--- src/rtl/uart_pkg.sv ---
// UART shared definitions: bit timing helpers and receiver FSM states.
// Optional build macro UART_RX_PARITY_EN adds the PARITY state (8E1 frames).
package uart_pkg;

    localparam int CLOCK_FREQ_DEF = 50_000_000;
    localparam int BAUD_RATE_DEF  = 115_200;

    // Whole clock cycles per bit; the remainder is dropped.
    function automatic int cycles_per_bit(input int clock_freq, input int baud_rate);
        return clock_freq / baud_rate;
    endfunction

    localparam int CYCLES_PER_BIT = cycles_per_bit(CLOCK_FREQ_DEF, BAUD_RATE_DEF);
    localparam int SAMPLE_POINT   = CYCLES_PER_BIT / 2;
    localparam int CNT_W          = $clog2(CYCLES_PER_BIT);

    typedef enum logic [2:0] {
        IDLE      = 3'd0,
        START     = 3'd1,
        DATA      = 3'd2,
`ifdef UART_RX_PARITY_EN
        PARITY    = 3'd3,
`endif
        STOP      = 3'd4,
        WAIT_HIGH = 3'd5
    } rx_state_t;

endpackage

--- src/rtl/uart_rx_fifo.sv ---
// Receive byte FIFO: DEPTH x 8, pointers one bit wider than the address so
// full and empty fall out of the pointer difference.
module uart_rx_fifo #(
    parameter  int DEPTH = 8,
    localparam int AW    = $clog2(DEPTH)
) (
    input  logic          clk,
    input  logic          rst,
    input  logic          push,
    input  logic [7:0]    din,
    input  logic          pop,
    output logic [7:0]    dout,
    output logic          full,
    output logic          empty,
    output logic [AW:0]   count
);

    logic [7:0]  mem_q [DEPTH];
    logic [7:0]  mem_d [DEPTH];
    logic [AW:0] wr_ptr_q, wr_ptr_d;
    logic [AW:0] rd_ptr_q, rd_ptr_d;
    logic        do_push, do_pop;

    assign count = wr_ptr_q - rd_ptr_q;
    assign full  = (count == (AW+1)'(DEPTH));
    assign empty = (count == '0);
    assign dout  = mem_q[rd_ptr_q[AW-1:0]];

    // A pop on an empty FIFO is ignored; a push while full only lands if the head leaves the same cycle.
    assign do_pop  = pop && !empty;
    assign do_push = push && (!full || do_pop);

    // Next pointers and storage write.
    always_comb begin
        mem_d    = mem_q;
        wr_ptr_d = wr_ptr_q;
        rd_ptr_d = rd_ptr_q;
        if (do_push) begin
            mem_d[wr_ptr_q[AW-1:0]] = din;
            wr_ptr_d                = wr_ptr_q + 1'b1;
        end
        if (do_pop) rd_ptr_d = rd_ptr_q + 1'b1;
    end

    // Storage and pointer registers; storage is cleared so data_out resets to 0.
    always_ff @(posedge clk) begin
        if (!rst) begin
            wr_ptr_q <= '0;
            rd_ptr_q <= '0;
            for (int i = 0; i < DEPTH; i++) mem_q[i] <= '0;
        end else begin
            wr_ptr_q <= wr_ptr_d;
            rd_ptr_q <= rd_ptr_d;
            mem_q    <= mem_d;
        end
    end

endmodule

--- src/rtl/uart_receiver.sv ---
// UART receive front-end: 2-flop synchroniser, mid-bit sampling FSM, byte
// shifter, sticky error flags and a ready/valid receive FIFO.
// Build macro UART_RX_PARITY_EN selects 8E1 frames; default is 8N1.
module uart_receiver
    import uart_pkg::*;
#(
    parameter int CLOCK_FREQ = CLOCK_FREQ_DEF,
    parameter int BAUD_RATE  = BAUD_RATE_DEF,
    parameter int FIFO_DEPTH = 8
) (
    input  logic                          clk,
    input  logic                          rst,
    input  logic                          serial_in,
    output logic [7:0]                    data_out,
    output logic                          data_out_valid,
    input  logic                          data_out_ready,
    output logic [$clog2(FIFO_DEPTH):0]   fifo_count,
    output logic                          frame_err,
    output logic                          overflow,
    input  logic                          err_clr
);

    localparam int CPB = cycles_per_bit(CLOCK_FREQ, BAUD_RATE);
    localparam int CW  = (CPB > 1) ? $clog2(CPB) : 1;
    localparam logic [CW-1:0] SP_C   = CW'(CPB / 2);
    localparam logic [CW-1:0] LAST_C = CW'(CPB - 1);

    rx_state_t   state_q, state_d;
    logic [CW-1:0] cnt_q, cnt_d;
    logic [3:0]  bit_q, bit_d;
    logic [7:0]  shift_q, shift_d;
    logic        sync1_q, sync1_d, sync2_q, sync2_d;
    logic        frame_err_q, frame_err_d;
    logic        overflow_q, overflow_d;
    logic        rx_s, push, fe_set, ovf_set;
    logic        fifo_full, fifo_empty;

    assign rx_s = sync2_q;

    // Synchroniser chain for the asynchronous line.
    always_comb begin
        sync1_d = serial_in;
        sync2_d = sync1_q;
    end

    // Frame FSM: every state samples at mid-bit (SP_C) and wraps its bit period at LAST_C.
    always_comb begin
        state_d = state_q;
        cnt_d   = cnt_q + 1'b1;
        bit_d   = bit_q;
        shift_d = shift_q;
        push    = 1'b0;
        fe_set  = 1'b0;
        case (state_q)
            IDLE: begin
                cnt_d = '0;
                if (!rx_s) state_d = START;
            end
            START: begin
                if (cnt_q == SP_C && rx_s) begin
                    state_d = IDLE;
                    cnt_d   = '0;
                end else if (cnt_q == LAST_C) begin
                    state_d = DATA;
                    cnt_d   = '0;
                    bit_d   = '0;
                end
            end
            DATA: begin
                if (cnt_q == SP_C) begin
                    shift_d = {rx_s, shift_q[7:1]};
                    bit_d   = bit_q + 1'b1;
                end
                if (cnt_q == LAST_C) begin
                    cnt_d = '0;
`ifdef UART_RX_PARITY_EN
                    if (bit_q == 4'd8) state_d = PARITY;
`else
                    if (bit_q == 4'd8) state_d = STOP;
`endif
                end
            end
`ifdef UART_RX_PARITY_EN
            PARITY: begin
                if (cnt_q == SP_C && rx_s != (^shift_q)) begin
                    fe_set  = 1'b1;
                    state_d = WAIT_HIGH;
                    cnt_d   = '0;
                end else if (cnt_q == LAST_C) begin
                    state_d = STOP;
                    cnt_d   = '0;
                end
            end
`endif
            STOP: begin
                // Leave at mid-stop so a back-to-back start edge is not missed.
                if (cnt_q == SP_C) begin
                    cnt_d = '0;
                    if (rx_s) begin
                        push    = 1'b1;
                        state_d = IDLE;
                    end else begin
                        fe_set  = 1'b1;
                        state_d = WAIT_HIGH;
                    end
                end
            end
            WAIT_HIGH: begin
                cnt_d = '0;
                if (rx_s) state_d = IDLE;
            end
            default: begin
                state_d = IDLE;
                cnt_d   = '0;
            end
        endcase
    end

    // A completed byte with nowhere to go: full and the head is not leaving this cycle.
    assign ovf_set = push && fifo_full && !data_out_ready;

    // Sticky flags; a set in the same cycle as err_clr wins.
    always_comb begin
        frame_err_d = frame_err_q;
        overflow_d  = overflow_q;
        if (err_clr) begin
            frame_err_d = 1'b0;
            overflow_d  = 1'b0;
        end
        if (fe_set)  frame_err_d = 1'b1;
        if (ovf_set) overflow_d  = 1'b1;
    end

    // State registers; the synchroniser resets to the idle-high line level.
    always_ff @(posedge clk) begin
        if (!rst) begin
            state_q     <= IDLE;
            cnt_q       <= '0;
            bit_q       <= '0;
            shift_q     <= '0;
            sync1_q     <= 1'b1;
            sync2_q     <= 1'b1;
            frame_err_q <= 1'b0;
            overflow_q  <= 1'b0;
        end else begin
            state_q     <= state_d;
            cnt_q       <= cnt_d;
            bit_q       <= bit_d;
            shift_q     <= shift_d;
            sync1_q     <= sync1_d;
            sync2_q     <= sync2_d;
            frame_err_q <= frame_err_d;
            overflow_q  <= overflow_d;
        end
    end

    uart_rx_fifo #(.DEPTH(FIFO_DEPTH)) u_fifo (
        .clk   (clk),
        .rst   (rst),
        .push  (push),
        .din   (shift_q),
        .pop   (data_out_ready),
        .dout  (data_out),
        .full  (fifo_full),
        .empty (fifo_empty),
        .count (fifo_count)
    );

    assign data_out_valid = !fifo_empty;
    assign frame_err      = frame_err_q;
    assign overflow       = overflow_q;

endmodule

--- config.mk ---
export PLATFORM = asap7
export DESIGN_NAME = uart_receiver
export DESIGN_NICKNAME = d
export VERILOG_FILES = /design/src/rtl/uart_pkg.sv /design/src/rtl/uart_rx_fifo.sv /design/src/rtl/uart_receiver.sv
export SDC_FILE = /design/constraint.sdc
export NUM_CORES = 1
export LEC_CHECK = 0
export BUFFER_PORTS_ARGS = -buffer_cell BUFx2_ASAP7_75t_R
export CAP_MARGIN = 40
export CELL_PAD_IN_SITES_DETAIL_PLACEMENT = 0
export CELL_PAD_IN_SITES_GLOBAL_PLACEMENT = 1
export CORE_MARGIN = 1.5
export CORE_UTILIZATION = 50
export CORNER = WC
export DETAILED_ROUTE_END_ITERATION = 6
export PLACE_DENSITY_LB_ADDON = 0.1
export SYNTH_ARGS = -nofsm -noshare
export SYNTH_HDL_FRONTEND = slang
export SYNTH_SLANG_ARGS = --single-unit
--- constraint.sdc ---
# times in ps, capacitances in fF
create_clock -name clk -period 1016 [get_ports clk]
set_input_delay 203.2 -clock clk [delete_from_list [all_inputs] [get_ports clk]]
set_output_delay 203.2 -clock clk [all_outputs]
set_load 10 [all_outputs]
--- asap7_excerpts/config.mk ---
# Some lines of asap7/config.mk
# The design's config.mk overrides what is set with ?=.
export DONT_USE_CELLS          = *x1p*_ASAP7* *xp*_ASAP7*
export DONT_USE_CELLS          += SDF* ICG*
export MIN_ROUTING_LAYER       ?= M2
export MIN_CLK_ROUTING_LAYER   ?= M4
export MAX_ROUTING_LAYER       ?= M7
--- asap7_excerpts/tech.lef ---
# Some lines of asap7/lef/asap7_tech_1x_201209.lef
LAYER M2
  TYPE ROUTING ;
  DIRECTION HORIZONTAL ;
  WIDTH 0.018 ;
  PITCH 0.045 0.036 ;
END M2
LAYER M3
  TYPE ROUTING ;
  DIRECTION VERTICAL ;
  PITCH 0.036 ;
  WIDTH 0.018 ;
END M3
LAYER M4
  TYPE ROUTING ;
  DIRECTION HORIZONTAL ;
  PITCH 0.048 ;
  WIDTH 0.024 ;
END M4
LAYER M5
  TYPE ROUTING ;
  DIRECTION VERTICAL ;
  PITCH 0.048 ;
  WIDTH 0.024 ;
END M5
LAYER M6
  TYPE ROUTING ;
  DIRECTION HORIZONTAL ;
  PITCH 0.064 ;
  WIDTH 0.032 ;
END M6
LAYER M7
  TYPE ROUTING ;
  DIRECTION VERTICAL ;
  PITCH 0.064 ;
  WIDTH 0.032 ;
  TYPE ROUTING ;
  DIRECTION VERTICAL ;
END M7
# Some lines of asap7/lef/asap7sc7p5t_28_R_1x_220121a.lef
SITE asap7sc7p5t
  CLASS CORE ;
  SIZE 0.054 BY 0.270 ;
END asap7sc7p5t
--- asap7_excerpts/setRC.tcl ---
# Some lines of asap7/setRC.tcl
# kohm/um and fF/um, for estimates until the routed wires are extracted.
set_layer_rc -layer M2 -resistance 4.62311E-02 -capacitance 1.84542E-01
set_layer_rc -layer M3 -resistance 3.63251E-02 -capacitance 1.53955E-01
set_layer_rc -layer M4 -resistance 2.03083E-02 -capacitance 1.89434E-01
set_layer_rc -layer M5 -resistance 1.93005E-02 -capacitance 1.71593E-01
set_layer_rc -layer M6 -resistance 1.18619E-02 -capacitance 1.76146E-01
set_layer_rc -layer M7 -resistance 1.25311E-02 -capacitance 1.47030E-01
set_wire_rc -signal -resistance 3.23151E-02 -capacitance 1.73323E-01
set_wire_rc -clock -resistance 5.13971E-02 -capacitance 1.44549E-01
--- asap7_excerpts/cells.lib ---
/* Parts of the Liberty data used for synthesis and timing (excerpt, values as in the source). It
   holds, for a selection of cell families, the type with the most total area after synthesis of the
   first run. Some cells of the worst setup path after layout of the first run are included. Delay
   tables are given for some arcs of that path, cut to the rows and columns near its slews and
   loads. Where several tables fit an arc's edges, the slowest sets its delay; tables that set no
   delay on this path are left out. Further tables are examples, with their first few index points
   only. All files have the units and conditions of the first. Other cells, attributes and tables
   are omitted. */
/* asap7/lib/NLDM/asap7sc7p5t_AO_RVT_SS_nldm_211120.lib.gz */
library (asap7sc7p5t_AO_RVT_SS_nldm_211120) {
  delay_model : table_lookup;
  capacitive_load_unit (1,ff);
  leakage_power_unit : "1pW";
  time_unit : "1ps";
  voltage_unit : "1V";
  nom_temperature : 100;
  nom_voltage : 0.63;
  operating_conditions (PVT_0P63V_100C) {
    process : 1;
    temperature : 100;
    voltage : 0.63;
  }
  cell (AO21x2_ASAP7_75t_R) {
    area : 0.10206;
    leakage_power () {
      value : 2239.41;
    }
    pin (Y) {
      direction : output;
      function : "(A1 * A2) + (B)";
    }
    pin (A1) {
      direction : input;
      capacitance : 0.514953;
    }
    pin (A2) {
      direction : input;
      capacitance : 0.529686;
    }
    pin (B) {
      direction : input;
      capacitance : 0.530288;
    }
  }
}
/* asap7/lib/NLDM/asap7sc7p5t_INVBUF_RVT_SS_nldm_220122.lib.gz */
library (asap7sc7p5t_INVBUF_RVT_SS_nldm_211120) {
  lu_table_template (delay_template_7x7_x1) {
    variable_1 : input_net_transition;
    variable_2 : total_output_net_capacitance;
  }
  cell (INVx1_ASAP7_75t_R) {
    area : 0.04374;
    pin (Y) {
      direction : output;
      function : "!A";
      timing () {
        related_pin : "A";
        timing_sense : negative_unate;
        timing_type : combinational;
        cell_fall (delay_template_7x7_x1) {
          index_1 ("80, 160");
          index_2 ("0.72, 1.44, 2.88, 5.76, 11.52");
          values ( \
            "24.2246, 32.2549, 44.0278, 61.344, 89.3587", \
            "32.7812, 43.8698, 60.0924, 84.6722, 119.795" \
          );
        }
      }
    }
    pin (A) {
      direction : input;
      capacitance : 0.578766;
    }
  }
}
/* asap7/lib/NLDM/asap7sc7p5t_SEQ_RVT_SS_nldm_220123.lib */
library (asap7sc7p5t_SEQ_RVT_SS_nldm_220123) {
  power_lut_template (passive_power_template_7x1) {
    variable_1 : input_transition_time;
  }
  cell (DFFHQNx1_ASAP7_75t_R) {
    area : 0.2916;
    leakage_power () {
      value : 3148.24;
    }
    pin (QN) {
      direction : output;
      function : "IQN";
    }
    pin (CLK) {
      direction : input;
      capacitance : 0.446638;
      internal_power () {
        when : "(!D * !QN)";
        fall_power (passive_power_template_7x1) {
          index_1 ("5, 10, 20");
          values ( \
            "0.451302, 0.449199, 0.445102" \
          );
        }
      }
    }
    pin (D) {
      direction : input;
      capacitance : 0.524726;
    }
    ff (IQN,IQNN) {
      clocked_on : "CLK";
      next_state : "!D";
    }
  }
}
/* asap7/lib/NLDM/asap7sc7p5t_SIMPLE_RVT_SS_nldm_211120.lib.gz */
library (asap7sc7p5t_SIMPLE_RVT_SS_nldm_211120) {
  lu_table_template (delay_template_7x7_x1) {
    variable_1 : input_net_transition;
    variable_2 : total_output_net_capacitance;
  }
  cell (AND2x2_ASAP7_75t_R) {
    area : 0.08748;
    pin (Y) {
      direction : output;
      function : "(A * B)";
      timing () {
        related_pin : "A";
        timing_sense : positive_unate;
        timing_type : combinational;
        cell_fall (delay_template_7x7_x1) {
          index_1 ("80, 160");
          index_2 ("1.44, 2.88, 5.76");
          values ( \
            "54.4402, 59.4088, 67.629", \
            "70.7507, 76.2048, 84.874" \
          );
        }
      }
    }
    pin (A) {
      direction : input;
      capacitance : 0.447496;
    }
    pin (B) {
      direction : input;
      capacitance : 0.490388;
    }
  }
  cell (AND3x1_ASAP7_75t_R) {
    area : 0.08748;
    leakage_power () {
      value : 1507.8;
    }
    pin (Y) {
      direction : output;
      function : "(A * B * C)";
    }
    pin (A) {
      direction : input;
      capacitance : 0.548668;
    }
    pin (B) {
      direction : input;
      capacitance : 0.511133;
    }
    pin (C) {
      direction : input;
      capacitance : 0.510343;
    }
  }
  cell (FAx1_ASAP7_75t_R) {
    area : 0.20412;
    pin (CON) {
      direction : output;
      function : "(!A * !B) + (!A * !CI) + (!B * !CI)";
      timing () {
        related_pin : "B";
        timing_sense : negative_unate;
        timing_type : combinational;
        when : "(!A * CI)";
        cell_rise (delay_template_7x7_x1) {
          index_1 ("40, 80");
          index_2 ("0.72, 1.44");
          values ( \
            "41.2688, 50.8346", \
            "52.4796, 63.4268" \
          );
        }
      }
    }
    pin (SN) {
      direction : output;
      function : "(A * B * !CI) + (A * !B * CI) + (!A * B * CI) + (!A * !B * !CI)";
    }
    pin (A) {
      direction : input;
      capacitance : 1.68142;
    }
    pin (B) {
      direction : input;
      capacitance : 1.83977;
    }
    pin (CI) {
      direction : input;
      capacitance : 1.3961;
    }
  }
  cell (XNOR2x2_ASAP7_75t_R) {
    area : 0.16038;
    pin (Y) {
      direction : output;
      function : "(A * B) + (!A * !B)";
      timing () {
        related_pin : "B";
        timing_sense : negative_unate;
        timing_type : combinational;
        when : "!A";
        cell_rise (delay_template_7x7_x1) {
          index_1 ("5, 10, 20");
          index_2 ("2.88, 5.76, 11.52");
          values ( \
            "47.8199, 57.4526, 76.1083", \
            "49.056, 58.6787, 77.3377", \
            "52.0103, 61.6559, 80.3066" \
          );
        }
      }
    }
    pin (A) {
      direction : input;
      capacitance : 0.902191;
    }
    pin (B) {
      direction : input;
      capacitance : 0.858791;
    }
  }
}
Use of the excerpt's cells after synthesis of the first run

Cells by type:

| library cell     | count | total area (um^2) |
|---|---|---|
| DFFHQNx1         | 100   | 29.160 |
| AND3x1           | 76    | 6.648 |
| AO21x2           | 48    | 4.899 |
| INVx1            | 100   | 4.374 |
| AND2x2           | 19    | 1.662 |
| XNOR2x2          | 6     | 0.962 |
| FAx1             | 2     | 0.408 |
| other types (31) | 273   | 26.871 |
| total            | 624   | 74.985 |

Worst setup path after layout of the first run, arc by arc

With extracted wires. A load is pins plus wire; the timer also models wire resistance, so a delay can differ from the table's value at that load.

Path kind: register to output
Launch clock arrival: 95.4 ps

Arcs:

| library cell | arc       | edge in and out | input wire delay (ps) | input slew (ps) | load capacitance (fF) | cell delay (ps) |
|---|---|---|---|---|---|---|
| DFFHQNx2     | CLK -> QN | rise -> rise    | 0.0                   | 41.4            | 13.98                 | 144.1 |
| INVx1        | A -> Y    | rise -> fall    | 0.4                   | 124.5           | 7.41                  | 82.8 |
| AND2x2       | A -> Y    | fall -> fall    | 1.0                   | 102.3           | 1.44                  | 59.0 |
| FAx1         | CI -> CON | fall -> rise    | 0.1                   | 19.3            | 0.69                  | 31.5 |
| INVx1        | A -> Y    | rise -> fall    | 0.0                   | 82.9            | 1.93                  | 36.7 |
| FAx1         | B -> CON  | fall -> rise    | 0.1                   | 40.2            | 1.00                  | 45.0 |
| XNOR2x2      | B -> Y    | rise -> fall    | 0.1                   | 86.0            | 0.93                  | 68.0 |
| XNOR2x2      | B -> Y    | fall -> rise    | 0.1                   | 16.8            | 4.10                  | 55.0 |
| INVx2        | A -> Y    | rise -> fall    | 0.2                   | 39.0            | 1.59                  | 17.4 |
| OR2x2        | A -> Y    | fall -> fall    | 0.1                   | 17.6            | 1.55                  | 39.2 |
| BUFx2        | A -> Y    | fall -> fall    | 0.1                   | 19.0            | 10.42                 | 55.9 |

Arrival: 733.4 ps
Required time: 812.8 ps
Path slack: 79.4 ps

==> impl_results.md, run 1 <==
- Maximum number of pins on one net before global-route repair: 63
- Result of the run: completed
- CTS tree: done
- Highest attainable clock frequency: 1070 MHz
- Clock Skews: 7.07 ps
- Post-Syn Nets: 631
- Number of DRC markers in iteration 0: 171
- Detailed-route wire length per cell: 2.24 um
- Hold buffer count at cts: 0
- Residual overflow from global routing: 0
- Overall Global Routing Usage: 8.29%
- CP Capture Type: output port
- Net total in the final layout: 614
- Die height: 15.2 um
- Total power of the final layout: 214 uW
- Drt first pass iters: 4
- Max-capacitance violation count: 0
- Number of clock buffers inserted by TritonCTS: 9
- Via count of the first global-routing pass: 4677
- Final weighted congestion of routability-driven global placement: 0.569
- Number of synthesized register bits: 100
- Number of pins with negative max-slew slack in the final report: 0
- Path type of the worst min-delay path: reg -> reg
- Synth Area per Inst: 0.120 um^2
- Leak Pwr: 1030 nW
- Power density of the placed cells: 2790 nW/um^2
- DRC Markers: 0
- Dominant cells by area after synthesis: DFFHQNx1_ASAP7_75t_R (39%), AND3x1_ASAP7_75t_R (8.9%), AO21x2_ASAP7_75t_R (6.5%)
- Post-synthesis instance total: 624
- Top-level port count: 20
- Crit Path Category: reg -> out
- Share of Yosys cell area claimed by the top area cell type: 38.9%
- Later-pin clock latency in the skew report: 97 ps
- Post CTS Setup Buffer Count: 0
- Total via count in the routed design: 5290
- Count of final setup violators: 0
- Cell type with the highest aggregate area in the netlist: DFFHQNx1_ASAP7_75t_R
- Register area share after synthesis: 38.9%
- Maximum clock path buffer count: 2
- Count of input and output buffers: 19
- Fraction of registers with async set or reset after synthesis: 0%
- Die ar.: 232 um^2
- Critical Path AT: 733 ps
- Actual slew at the worst max-slew pin: 269 ps
- Core box area: 145 um^2
- CTS H-tree depth: 3
- Share of layout cells above drive strength 1: 28.9%
- Global-route wire length before repair: 2420 um
- CTS Sinks: 100
- Clk pin slew, worst setup/hold paths: 41 ps
- Number of gates resized after CTS: 0
- Setup Total Neg Slack: 0 ps
- Relative area change from synthesis to final layout: 2.41%
- Worst-case vdd ir drop: 0.675 mV
- Total wirelength of the detailed-routed design: 1570 um
- Starting Density: 51.7%
- Die X: 15.2 um
- Diode insertion count for antenna repair: 0
- Summed instance area of the synthesized netlist: 75.0 um^2
- Placed insts: 684
- Clock period minus worst slack: 937 ps
- Kind of launch point of the worst setup path: register
- Remaining number of nets flagged by the antenna check after routing: 0
- Final cell count without fillers: 700
- Max-slew headroom: 16.1%
- RSZ-0062 raised after global routing: false
- Most instantiated flip-flop cell in the synthesis netlist: DFFHQNx1_ASAP7_75t_R
- Count of warnings emitted by yosys: 1
- Placed wire-length estimate after detailed placement: 1050 um
- Synth cell types: 38
- CTS Root Cell: BUFx4_ASAP7_75t_R
- Final Cycle Share: 92.2%
- WP data required: 813 ps
- Via density per instance: 7.56
- Fin. Hold Viols: 0
- Highest net fanout along the worst path: 19
- Total number of placement rows: 44
## cells by family (layout without fill, tap and decap cells)
kind of cell | Yosys count | in the layout | synth area share, %
AOI/OAI and AO/OA | 149 | 149 | 20.7
xor gates and xnor gates | 9 | 9 | 1.94
adders and majority gates | 2 | 2 | 0.544
buffers and inverters | 151 | 139 | 11.4
DFF | 100 | 100 | 38.9
and+or+nand+nor | 213 | 213 | 26.5
## power breakdown
| part | switching, mW | internal, mW | leakage (nW) |
|---|---|---|---|
| combinational | 0.0417 | 0.0231 | 746 |
| clock | 0.0300 | 0.0214 | 28.4 |
| sequential | 0.00340 | 0.0938 | 253 |
## state kept, by name, indices dropped and copies added (netlist names)
signal / flops
u_fifo.mem_q: 64
cnt_q: 9
shift_q: 8
bit_q: 4
u_fifo.rd_ptr_q: 4
u_fifo.wr_ptr_q: 4
state_q: 3
frame_err: 1
overflow: 1
rx_s: 1
sync1_q: 1
## worst max-delay path: stages (launching register included)
cell and delay, ps:
DFFHQNx2_ASAP7_75t_R 144, INVx1_ASAP7_75t_R 83, AND2x2_ASAP7_75t_R 59, FAx1_ASAP7_75t_R 31, INVx1_ASAP7_75t_R 37, FAx1_ASAP7_75t_R 45
XNOR2x2_ASAP7_75t_R 68, XNOR2x2_ASAP7_75t_R 55, INVx2_ASAP7_75t_R 17, OR2x2_ASAP7_75t_R 39, BUFx2_ASAP7_75t_R 56
## final timing paths
kind,start,slack (ps),end,cells after the start
min reg2reg,sync1_q$_SDFF_PN1_,69,rx_s$_SDFF_PN1_,1
max,u_fifo.rd_ptr_q[0]$_SDFFE_PN0P_,79,data_out_valid,10
min,sync1_q$_SDFF_PN1_,69,rx_s$_SDFF_PN1_,1
max reg2reg,u_fifo.rd_ptr_q[0]$_SDFFE_PN0P_,226,u_fifo.mem_q[24]$_SDFFE_PN0P_,10
## layer usage
| layer | global-route usage, % | routed length [um] | share of wire [%] |
|---|---|---|---|
| M2 | 19.2 | 648 | 41 |
| M4 | 1.76 | 112 | 7.1 |
| M6 | 0 | 0 | 0 |
| M7 | 0 | 0 | 0 |
| M5 | 2.09 | 27 | 1.7 |
| M3 | 17.0 | 783 | 50 |
## cell type report
cell class | instances | area [um^2]
multi-input combinational | 373 | 37.3
fill | 818 | 68.2
sequential | 100 | 29.2
timing repair buffer | 22 | 1.66
inverter | 101 | 4.43
tap | 88 | 2.57
clock buffer | 13 | 1.47
clock inverter | 3 | 0.219
## cell usage after synthesis, drive strengths merged, types with 2 or more instances
master and n:
BUF 50, OA21 10, FA 2, AND3 76, NAND2 41, AO21 87, OA211 39, AO32 4
OR4 8, OR3 19, DFFHQN 100, XOR2 3, INV 101, AND4 6, NOR3 2, AND2 20
OR5 7, AND5 12, XNOR2 6, OAI21 4, NOR2 15, OR2 6
## cell usage in the layout, fill, tap and decap left out, types with 2 or more instances in the layout
cell | synthesis | routed
XOR2x2_ASAP7_75t_R | 2 | 2
AND3x1_ASAP7_75t_R | 76 | 76
AO21x2_ASAP7_75t_R | 48 | 48
OR4x1_ASAP7_75t_R | 7 | 7
OR5x1_ASAP7_75t_R | 7 | 7
DFFHQNx2_ASAP7_75t_R | 0 | 2
OAI21x1_ASAP7_75t_R | 4 | 4
BUFx10_ASAP7_75t_R | 0 | 2
AND5x1_ASAP7_75t_R | 12 | 12
XNOR2x2_ASAP7_75t_R | 6 | 6
NOR2x1_ASAP7_75t_R | 15 | 15
AO21x1_ASAP7_75t_R | 39 | 39
OR2x2_ASAP7_75t_R | 6 | 6
OA21x2_ASAP7_75t_R | 10 | 10
AND4x1_ASAP7_75t_R | 5 | 5
AO32x1_ASAP7_75t_R | 4 | 4
INVx1_ASAP7_75t_R | 100 | 100
AND2x2_ASAP7_75t_R | 19 | 19
NAND2x1_ASAP7_75t_R | 41 | 41
FAx1_ASAP7_75t_R | 2 | 2
BUFx4_ASAP7_75t_R | 0 | 9
BUFx2_ASAP7_75t_R | 36 | 22
INVx3_ASAP7_75t_R | 0 | 3
OA211x2_ASAP7_75t_R | 39 | 39
OR3x1_ASAP7_75t_R | 18 | 18
DFFHQNx1_ASAP7_75t_R | 100 | 98
## through the flow
stage / hold WS [ps] / util, % / setup WS, ps / instance area (um^2)
3_3_place_gp: 69.2 / 51.8 / 202 / 75.1
3_5_place_dp: 68.7 / 51.8 / 193 / 75.1
6_report: 68.6 / 53.0 / 79.4 / 76.8
2_1_floorplan: 67.4 / - / 8.65 / 75.0
5_1_grt: 70.9 / 53.0 / 53.1 / 76.8
4_1_cts: 69.3 / 53.0 / 80.3 / 76.8
Power figures use the tool's default switching activity.
==> run 2, diff against run 1 <==
CORE_UTILIZATION = 25   (was 50)
==> impl_results.md, run 2 (same netlist as run 1, synthesis figures left out) <==
- Result of the run: completed (unchanged)
- Total number of placement rows: 63 (was 44)
- Hold buffer count at cts: 0 (unchanged)
- Placed insts: 722 (was 684)
- Die X: 20.3 um (was 15.2 um)
- Final cell utilization of the core: 26.6% (was 53.0%)
- Leak Pwr: 1030 nW (about the same)
- Number of DRC markers in iteration 0: 96 (was 171)
- Max-capacitance violation count: 0 (unchanged)
- Highest attainable clock frequency: 1080 MHz (was 1070 MHz)
- Crit Path Category: reg -> out (unchanged)
- Proportion of power drawn by flip-flops and latches: 43.9% (was 45.4%)
- Relative area change from synthesis to final layout: 4.26% (was 2.41%)
- CTS tree: done (unchanged)
- WP data required: 813 ps (about the same)
- Actual slew at the worst max-slew pin: 264 ps (was 269 ps)
- Placed wire-length estimate after detailed placement: 1230 um (was 1050 um)
- RSZ-0062 raised after global routing: false (unchanged)
- Reg-to-reg setup timing slack: 242 ps (was 226 ps)
- Highest net fanout along the worst path: 19 (unchanged)
- Final weighted congestion of routability-driven global placement: 0.552 (was 0.569)
- Core box area: 294 um^2 (was 145 um^2)
- Diode insertion count for antenna repair: 0 (unchanged)
- Number of gates resized after CTS: 0 (unchanged)
- Reg with most FFs: u_fifo.mem_q (unchanged)
- Clock Skews: 10.4 ps (was 7.07 ps)
- Share of layout cells above drive strength 1: 28.9% (unchanged)
- Startpoint of the lowest-slack register-to-register path: u_fifo.rd_ptr_q[1]$_SDFFE_PN0P_ (was u_fifo.rd_ptr_q[0]$_SDFFE_PN0P_)
- Worst-case vdd ir drop: 0.621 mV (was 0.675 mV)
- Clock period minus worst slack: 924 ps (was 937 ps)
- Power density of the placed cells: 2840 nW/um^2 (was 2790 nW/um^2)
- CTS H-tree depth: 3 (unchanged)
- Most frequent cells in the layout: INVx1_ASAP7_75t_R (100), DFFHQNx1_ASAP7_75t_R (98), AND3x1_ASAP7_75t_R (76), AO21x2_ASAP7_75t_R (48), NAND2x1_ASAP7_75t_R (41) (unchanged)
- Net total in the final layout: 614 (unchanged)
- Overall Global Routing Usage: 5.38% (was 8.29%)
- Count of final setup violators: 0 (unchanged)
- Endpoint of the lowest-slack register-to-register path: u_fifo.mem_q[43]$_SDFFE_PN0P_ (was u_fifo.mem_q[24]$_SDFFE_PN0P_)
- Final Cycle Share: 91.0% (was 92.2%)
- Final Worst Setup Slack: 91.6 ps (was 79.4 ps)
- Residual overflow from global routing: 0 (unchanged)
- Total wirelength of the detailed-routed design: 1830 um (was 1570 um)
- Total via count in the routed design: 5202 (was 5290)
- Via count of the first global-routing pass: 4699 (was 4677)
- R2R cell count: 9 (was 10)
- Maximum number of pins on one net before global-route repair: 94 (was 63)
- CP Capture Type: output port (unchanged)
- Switching power share of the total: 35.4% (was 35.0%)
- DRC Markers: 0 (unchanged)
- Leading cell type in the layout, fill and taps excluded: INVx1_ASAP7_75t_R (unchanged)
- Fin. Hold Viols: 0 (unchanged)
- Flip-flop count of the largest register after layout: 64 (unchanged)
- Drt first pass iters: 4 (unchanged)
- Kind of launch point of the worst setup path: register (unchanged)
- Worst slack at placement: 206 ps (was 193 ps)
- Maximum clock path buffer count: 2 (unchanged)
- Remaining number of nets flagged by the antenna check after routing: 0 (unchanged)
- Hold Path Stages: 1 (unchanged)
- Global-route wire length before repair: 2720 um (was 2420 um)
- Part of the power in the clock network: 26.4% (was 24.0%)
- Final cell count without fillers: 738 (was 700)
- Int Pwr: 142 uW (was 138 uW)
- CTS Root Cell: BUFx4_ASAP7_75t_R (unchanged)
- Biggest regs: u_fifo.mem_q: 64 flops, cnt_q: 9 flops, shift_q: 8 flops (unchanged)
- Starting Density: 25.5% (was 51.7%)
- Post CTS Setup Buffer Count: 0 (unchanged)
- Relative contribution of combinational cells to total power: 29.8% (was 30.6%)
- CTS Sinks: 100 (unchanged)
- Top-level port count: 20 (unchanged)
- Via density per instance: 7.05 (was 7.56)
- Die height: 20.3 um (was 15.2 um)
- Amount of wire on M3 after detailed routing: 941 um (was 783 um)
- Sum of M4 wire segment lengths after detailed routing: 82 um (was 112 um)
- Path type of the worst min-delay path: reg -> reg (unchanged)
- Die ar.: 413 um^2 (was 232 um^2)
- Number of clock buffers inserted by TritonCTS: 9 (unchanged)
- Later-pin clock latency in the skew report: 101 ps (was 97 ps)
- Hold_sp: sync1_q$_SDFF_PN1_ (unchanged)
- WL M2: 780 um (was 648 um)
- Worst hold path endpoint: rx_s$_SDFF_PN1_ (unchanged)
- Count of input and output buffers: 19 (unchanged)
- Critical Path AT: 721 ps (was 733 ps)
- Number of pins with negative max-slew slack in the final report: 0 (unchanged)
- Switching power summed over all nets: 78.5 uW (was 75.1 uW)
- Setup Total Neg Slack: 0 ps (unchanged)
- Detailed-route wire length per cell: 2.48 um (was 2.24 um)
- Max-slew headroom: 17.5% (was 16.1%)
- Clk pin slew, worst setup/hold paths: 46 ps (was 41 ps)
run 2: area by class of cell:
type / instances / area [um^2]
flip-flops and latches: 100 / 29.2
multi-input cells: 373 / 37.3
clock buffers: 13 / 1.66
clock inverters: 3 / 0.306
inverters: 101 / 4.43
repair buffers: 22 / 1.66
fillers: 1383 / 216
well taps: 126 / 3.67
run 2: power by group through the flow:
stage                     clock network, mW  registers [mW]  logic [mW]
after global placement                    0           0.101      0.0668
after CTS                            0.0601          0.0974      0.0667
after global routing                 0.0626          0.0977      0.0690
after floorplan                           0           0.100      0.0598
after detailed placement                  0           0.101      0.0666
final                                0.0585          0.0973      0.0660
run 2: how the worst max path moves through the flow:
stage                                          from  cells after the start              to  slack [ps]
global placement    u_fifo.rd_ptr_q[1]$_SDFFE_PN0P_                      9  data_out_valid         211
floorplan           u_fifo.rd_ptr_q[0]$_SDFFE_PN0P_                      9  data_out_valid           9
CTS                 u_fifo.rd_ptr_q[1]$_SDFFE_PN0P_                      7  data_out_valid          92
global route        u_fifo.rd_ptr_q[1]$_SDFFE_PN0P_                      7  data_out_valid          53
finish              u_fifo.rd_ptr_q[1]$_SDFFE_PN0P_                      7  data_out_valid          92
detailed placement  u_fifo.rd_ptr_q[1]$_SDFFE_PN0P_                      7  data_out_valid         206
run 2: worst max-delay path, cell delays in order (launching register included):
cell	delay, ps
DFFHQNx2_ASAP7_75t_R	156
INVx1_ASAP7_75t_R	105
FAx1_ASAP7_75t_R	49
INVx1_ASAP7_75t_R	37
FAx1_ASAP7_75t_R	91
OR3x1_ASAP7_75t_R	77
OR2x2_ASAP7_75t_R	49
BUFx2_ASAP7_75t_R	56
run 2: layer usage:
layer  vias to the layer above  part of all wire [%]  track usage [%]
M1                        2068                     -                -
M2                        2924                    43             12.1
M3                         187                    51             11.4
M4                          23                   4.5             1.52
M5                           0                   1.3            0.863
M6                           0                     0                0
M7                           -                     0                0
run 2: metrics by stage:
step / instance area (um^2) / total power, mW / hold slack (ps)
detailed placement: 76.2 / 0.168 / 70.1
global placement: 76.2 / 0.168 / 69.8
CTS: 78.2 / 0.224 / 70.5
floorplan: 75.0 / 0.160 / 67.4
finish: 78.2 / 0.222 / 69.3
global route: 78.2 / 0.229 / 73.6
==> run 3, diff against run 2 <==
CTS_BUF_LIST = BUFx4_ASAP7_75t_R   (was default)
==> impl_results.md, run 3 (same netlist as run 1, synthesis figures left out) <==
- Result of the run: completed (unchanged)
- Leading cell type in the layout, fill and taps excluded: INVx1_ASAP7_75t_R (unchanged)
- Final cell utilization of the core: 26.4% (was 26.6%)
- Overall Global Routing Usage: 5.39% (was 5.38%)
- Net total in the final layout: 614 (unchanged)
- Critical Path AT: 722 ps (was 721 ps)
- Die ar.: 413 um^2 (unchanged)
- Max-capacitance violation count: 0 (unchanged)
- Top-level port count: 20 (unchanged)
- Final non-filler cell area: 77.7 um^2 (was 78.2 um^2)
- Leak Pwr: 1020 nW (was 1030 nW)
- Maximum number of pins on one net before global-route repair: 94 (unchanged)
- Number of pins with negative max-slew slack in the final report: 0 (unchanged)
- Proportion of power drawn by flip-flops and latches: 45.7% (was 43.9%)
- Highest net fanout along the worst path: 19 (unchanged)
- Total number of placement rows: 63 (unchanged)
- Diode insertion count for antenna repair: 0 (unchanged)
- Worst-case vdd ir drop: 0.753 mV (was 0.621 mV)
- Final Worst Setup Slack: 91.3 ps (was 91.6 ps)
- Share of layout cells above drive strength 1: 28.9% (unchanged)
- Fin. Hold Viols: 0 (unchanged)
- Kind of launch point of the worst setup path: register (unchanged)
- R2R cell count: 9 (unchanged)
- Global-route wire length before repair: 2720 um (about the same)
- Die X: 20.3 um (unchanged)
- Switching power summed over all nets: 78.8 uW (was 78.5 uW)
- CTS H-tree depth: 3 (unchanged)
- Part of the power in the clock network: 23.4% (was 26.4%)
- Crit Path Category: reg -> out (unchanged)
- CTS Sinks: 100 (unchanged)
- Via density per instance: 7.05 (unchanged)
- Highest attainable clock frequency: 1080 MHz (about the same)
- Via count of the first global-routing pass: 4688 (was 4699)
- Placed insts: 722 (unchanged)
- Int Pwr: 133 uW (was 142 uW)
- Worst slack at placement: 206 ps (unchanged)
- Biggest regs: u_fifo.mem_q: 64 flops, cnt_q: 9 flops, shift_q: 8 flops (unchanged)
- Relative contribution of combinational cells to total power: 31.0% (was 29.8%)
- Clock Skews: 10.7 ps (was 10.4 ps)
- Number of gates resized after CTS: 0 (unchanged)
- Post CTS Setup Buffer Count: 0 (unchanged)
- DRC Markers: 0 (unchanged)
- Path type of the worst min-delay path: reg -> reg (unchanged)
- Hold Path Stages: 1 (unchanged)
- Later-pin clock latency in the skew report: 102 ps (was 101 ps)
- Final weighted congestion of routability-driven global placement: 0.552 (unchanged)
- Flip-flop count of the largest register after layout: 64 (unchanged)
- Area post-placement: 76.2 um^2 (unchanged)
- Actual slew at the worst max-slew pin: 260 ps (was 264 ps)
- Count of final setup violators: 0 (unchanged)
- CTS tree: done (unchanged)
- Switching power share of the total: 37.0% (was 35.4%)
- Final Cycle Share: 91.0% (about the same)
- RSZ-0062 raised after global routing: false (unchanged)
- Reg with most FFs: u_fifo.mem_q (unchanged)
- Residual overflow from global routing: 0 (unchanged)
- Starting Density: 25.5% (unchanged)
- Number of DRC markers in iteration 0: 94 (was 96)
- WP data required: 813 ps (about the same)
- Clock period minus worst slack: 925 ps (was 924 ps)
- Max-slew headroom: 18.9% (was 17.5%)
- Clk pin slew, worst setup/hold paths: 46 ps (about the same)
- Maximum clock path buffer count: 2 (unchanged)
- Total wirelength of the detailed-routed design: 1830 um (about the same)
- Number of clock buffers inserted by TritonCTS: 9 (unchanged)
- Die height: 20.3 um (unchanged)
- Setup Total Neg Slack: 0 ps (unchanged)
- Final cell count without fillers: 738 (unchanged)
- Total via count in the routed design: 5202 (unchanged)
- CTS Root Cell: BUFx4_ASAP7_75t_R (unchanged)
- Drt first pass iters: 4 (unchanged)
- Relative area change from synthesis to final layout: 3.67% (was 4.26%)
- Core box area: 294 um^2 (unchanged)
- CP Capture Type: output port (unchanged)
- Most frequent cells in the layout: INVx1_ASAP7_75t_R (100), DFFHQNx1_ASAP7_75t_R (98), AND3x1_ASAP7_75t_R (76), AO21x2_ASAP7_75t_R (48), NAND2x1_ASAP7_75t_R (41) (unchanged)
- Remaining number of nets flagged by the antenna check after routing: 0 (unchanged)
- Count of input and output buffers: 19 (unchanged)
- Power density of the placed cells: 2740 nW/um^2 (was 2840 nW/um^2)
- Detailed-route wire length per cell: 2.48 um (about the same)
- Reg-to-reg setup timing slack: 242 ps (about the same)
- Hold buffer count at cts: 0 (unchanged)
- Placed wire-length estimate after detailed placement: 1230 um (unchanged)
run 3: cell count changes in the layout (fill, tap and decap cells not counted):
cell / previous run / this run
BUFx2_ASAP7_75t_R: 21 / 20
BUFx24_ASAP7_75t_R: 1 / 0
BUFx4_ASAP7_75t_R: 9 / 10
BUFx4f_ASAP7_75t_R: 2 / 0
INVx2_ASAP7_75t_R: 1 / 3
INVx4_ASAP7_75t_R: 0 / 1
run 3: per-layer routing:
metal | track usage (%) | vias up | wire, um
M2 | 12.1 | 2910 | 781
M5 | 0.893 | 0 | 24
M6 | 0 | 0 | 0
M3 | 11.4 | 197 | 936
M1 | - | 2068 | -
M4 | 1.52 | 27 | 89
M7 | 0 | - | 0
run 3: path summary, 6_finish.rpt:
path | from | to
setup / recovery | u_fifo.rd_ptr_q[1]$_SDFFE_PN0P_ | data_out_valid
setup reg to reg | u_fifo.rd_ptr_q[1]$_SDFFE_PN0P_ | u_fifo.mem_q[43]$_SDFFE_PN0P_
hold / removal | sync1_q$_SDFF_PN1_ | rx_s$_SDFF_PN1_
hold reg to reg | sync1_q$_SDFF_PN1_ | rx_s$_SDFF_PN1_
run 3: cell type report:
cell class | instances | area [um^2]
clock inverters | 6 | 0.510
fillers | 1381 | 216
multi-input cells | 373 | 37.3
repair buffers | 22 | 1.66
inverters | 101 | 4.43
flip-flops and latches | 100 | 29.2
well taps | 126 | 3.67
clock buffers | 10 | 1.02
run 3: through the flow:
stage | total power, mW | hold WS, ps
3_5_place_dp | 0.168 | 70.1
6_report | 0.213 | 69.3
2_1_floorplan | 0.160 | 67.4
4_1_cts | 0.215 | 70.5
3_3_place_gp | 0.168 | 69.8
5_1_grt | 0.220 | 73.6
run 3: power groups by stage:
stage	clock network [mW]	logic (mW)	registers (mW)
after floorplan	0	0.0598	0.100
after global placement	0	0.0668	0.101
after detailed placement	0	0.0666	0.101
after CTS	0.0512	0.0667	0.0974
after global routing	0.0538	0.0690	0.0977
final	0.0498	0.0660	0.0973
run 3: critical path: stages, from the launching register on:
cell and delay, ps:
DFFHQNx2_ASAP7_75t_R 156, INVx1_ASAP7_75t_R 106, FAx1_ASAP7_75t_R 49, INVx1_ASAP7_75t_R 37, FAx1_ASAP7_75t_R 89, OR3x1_ASAP7_75t_R 77, OR2x2_ASAP7_75t_R 49, BUFx2_ASAP7_75t_R 56
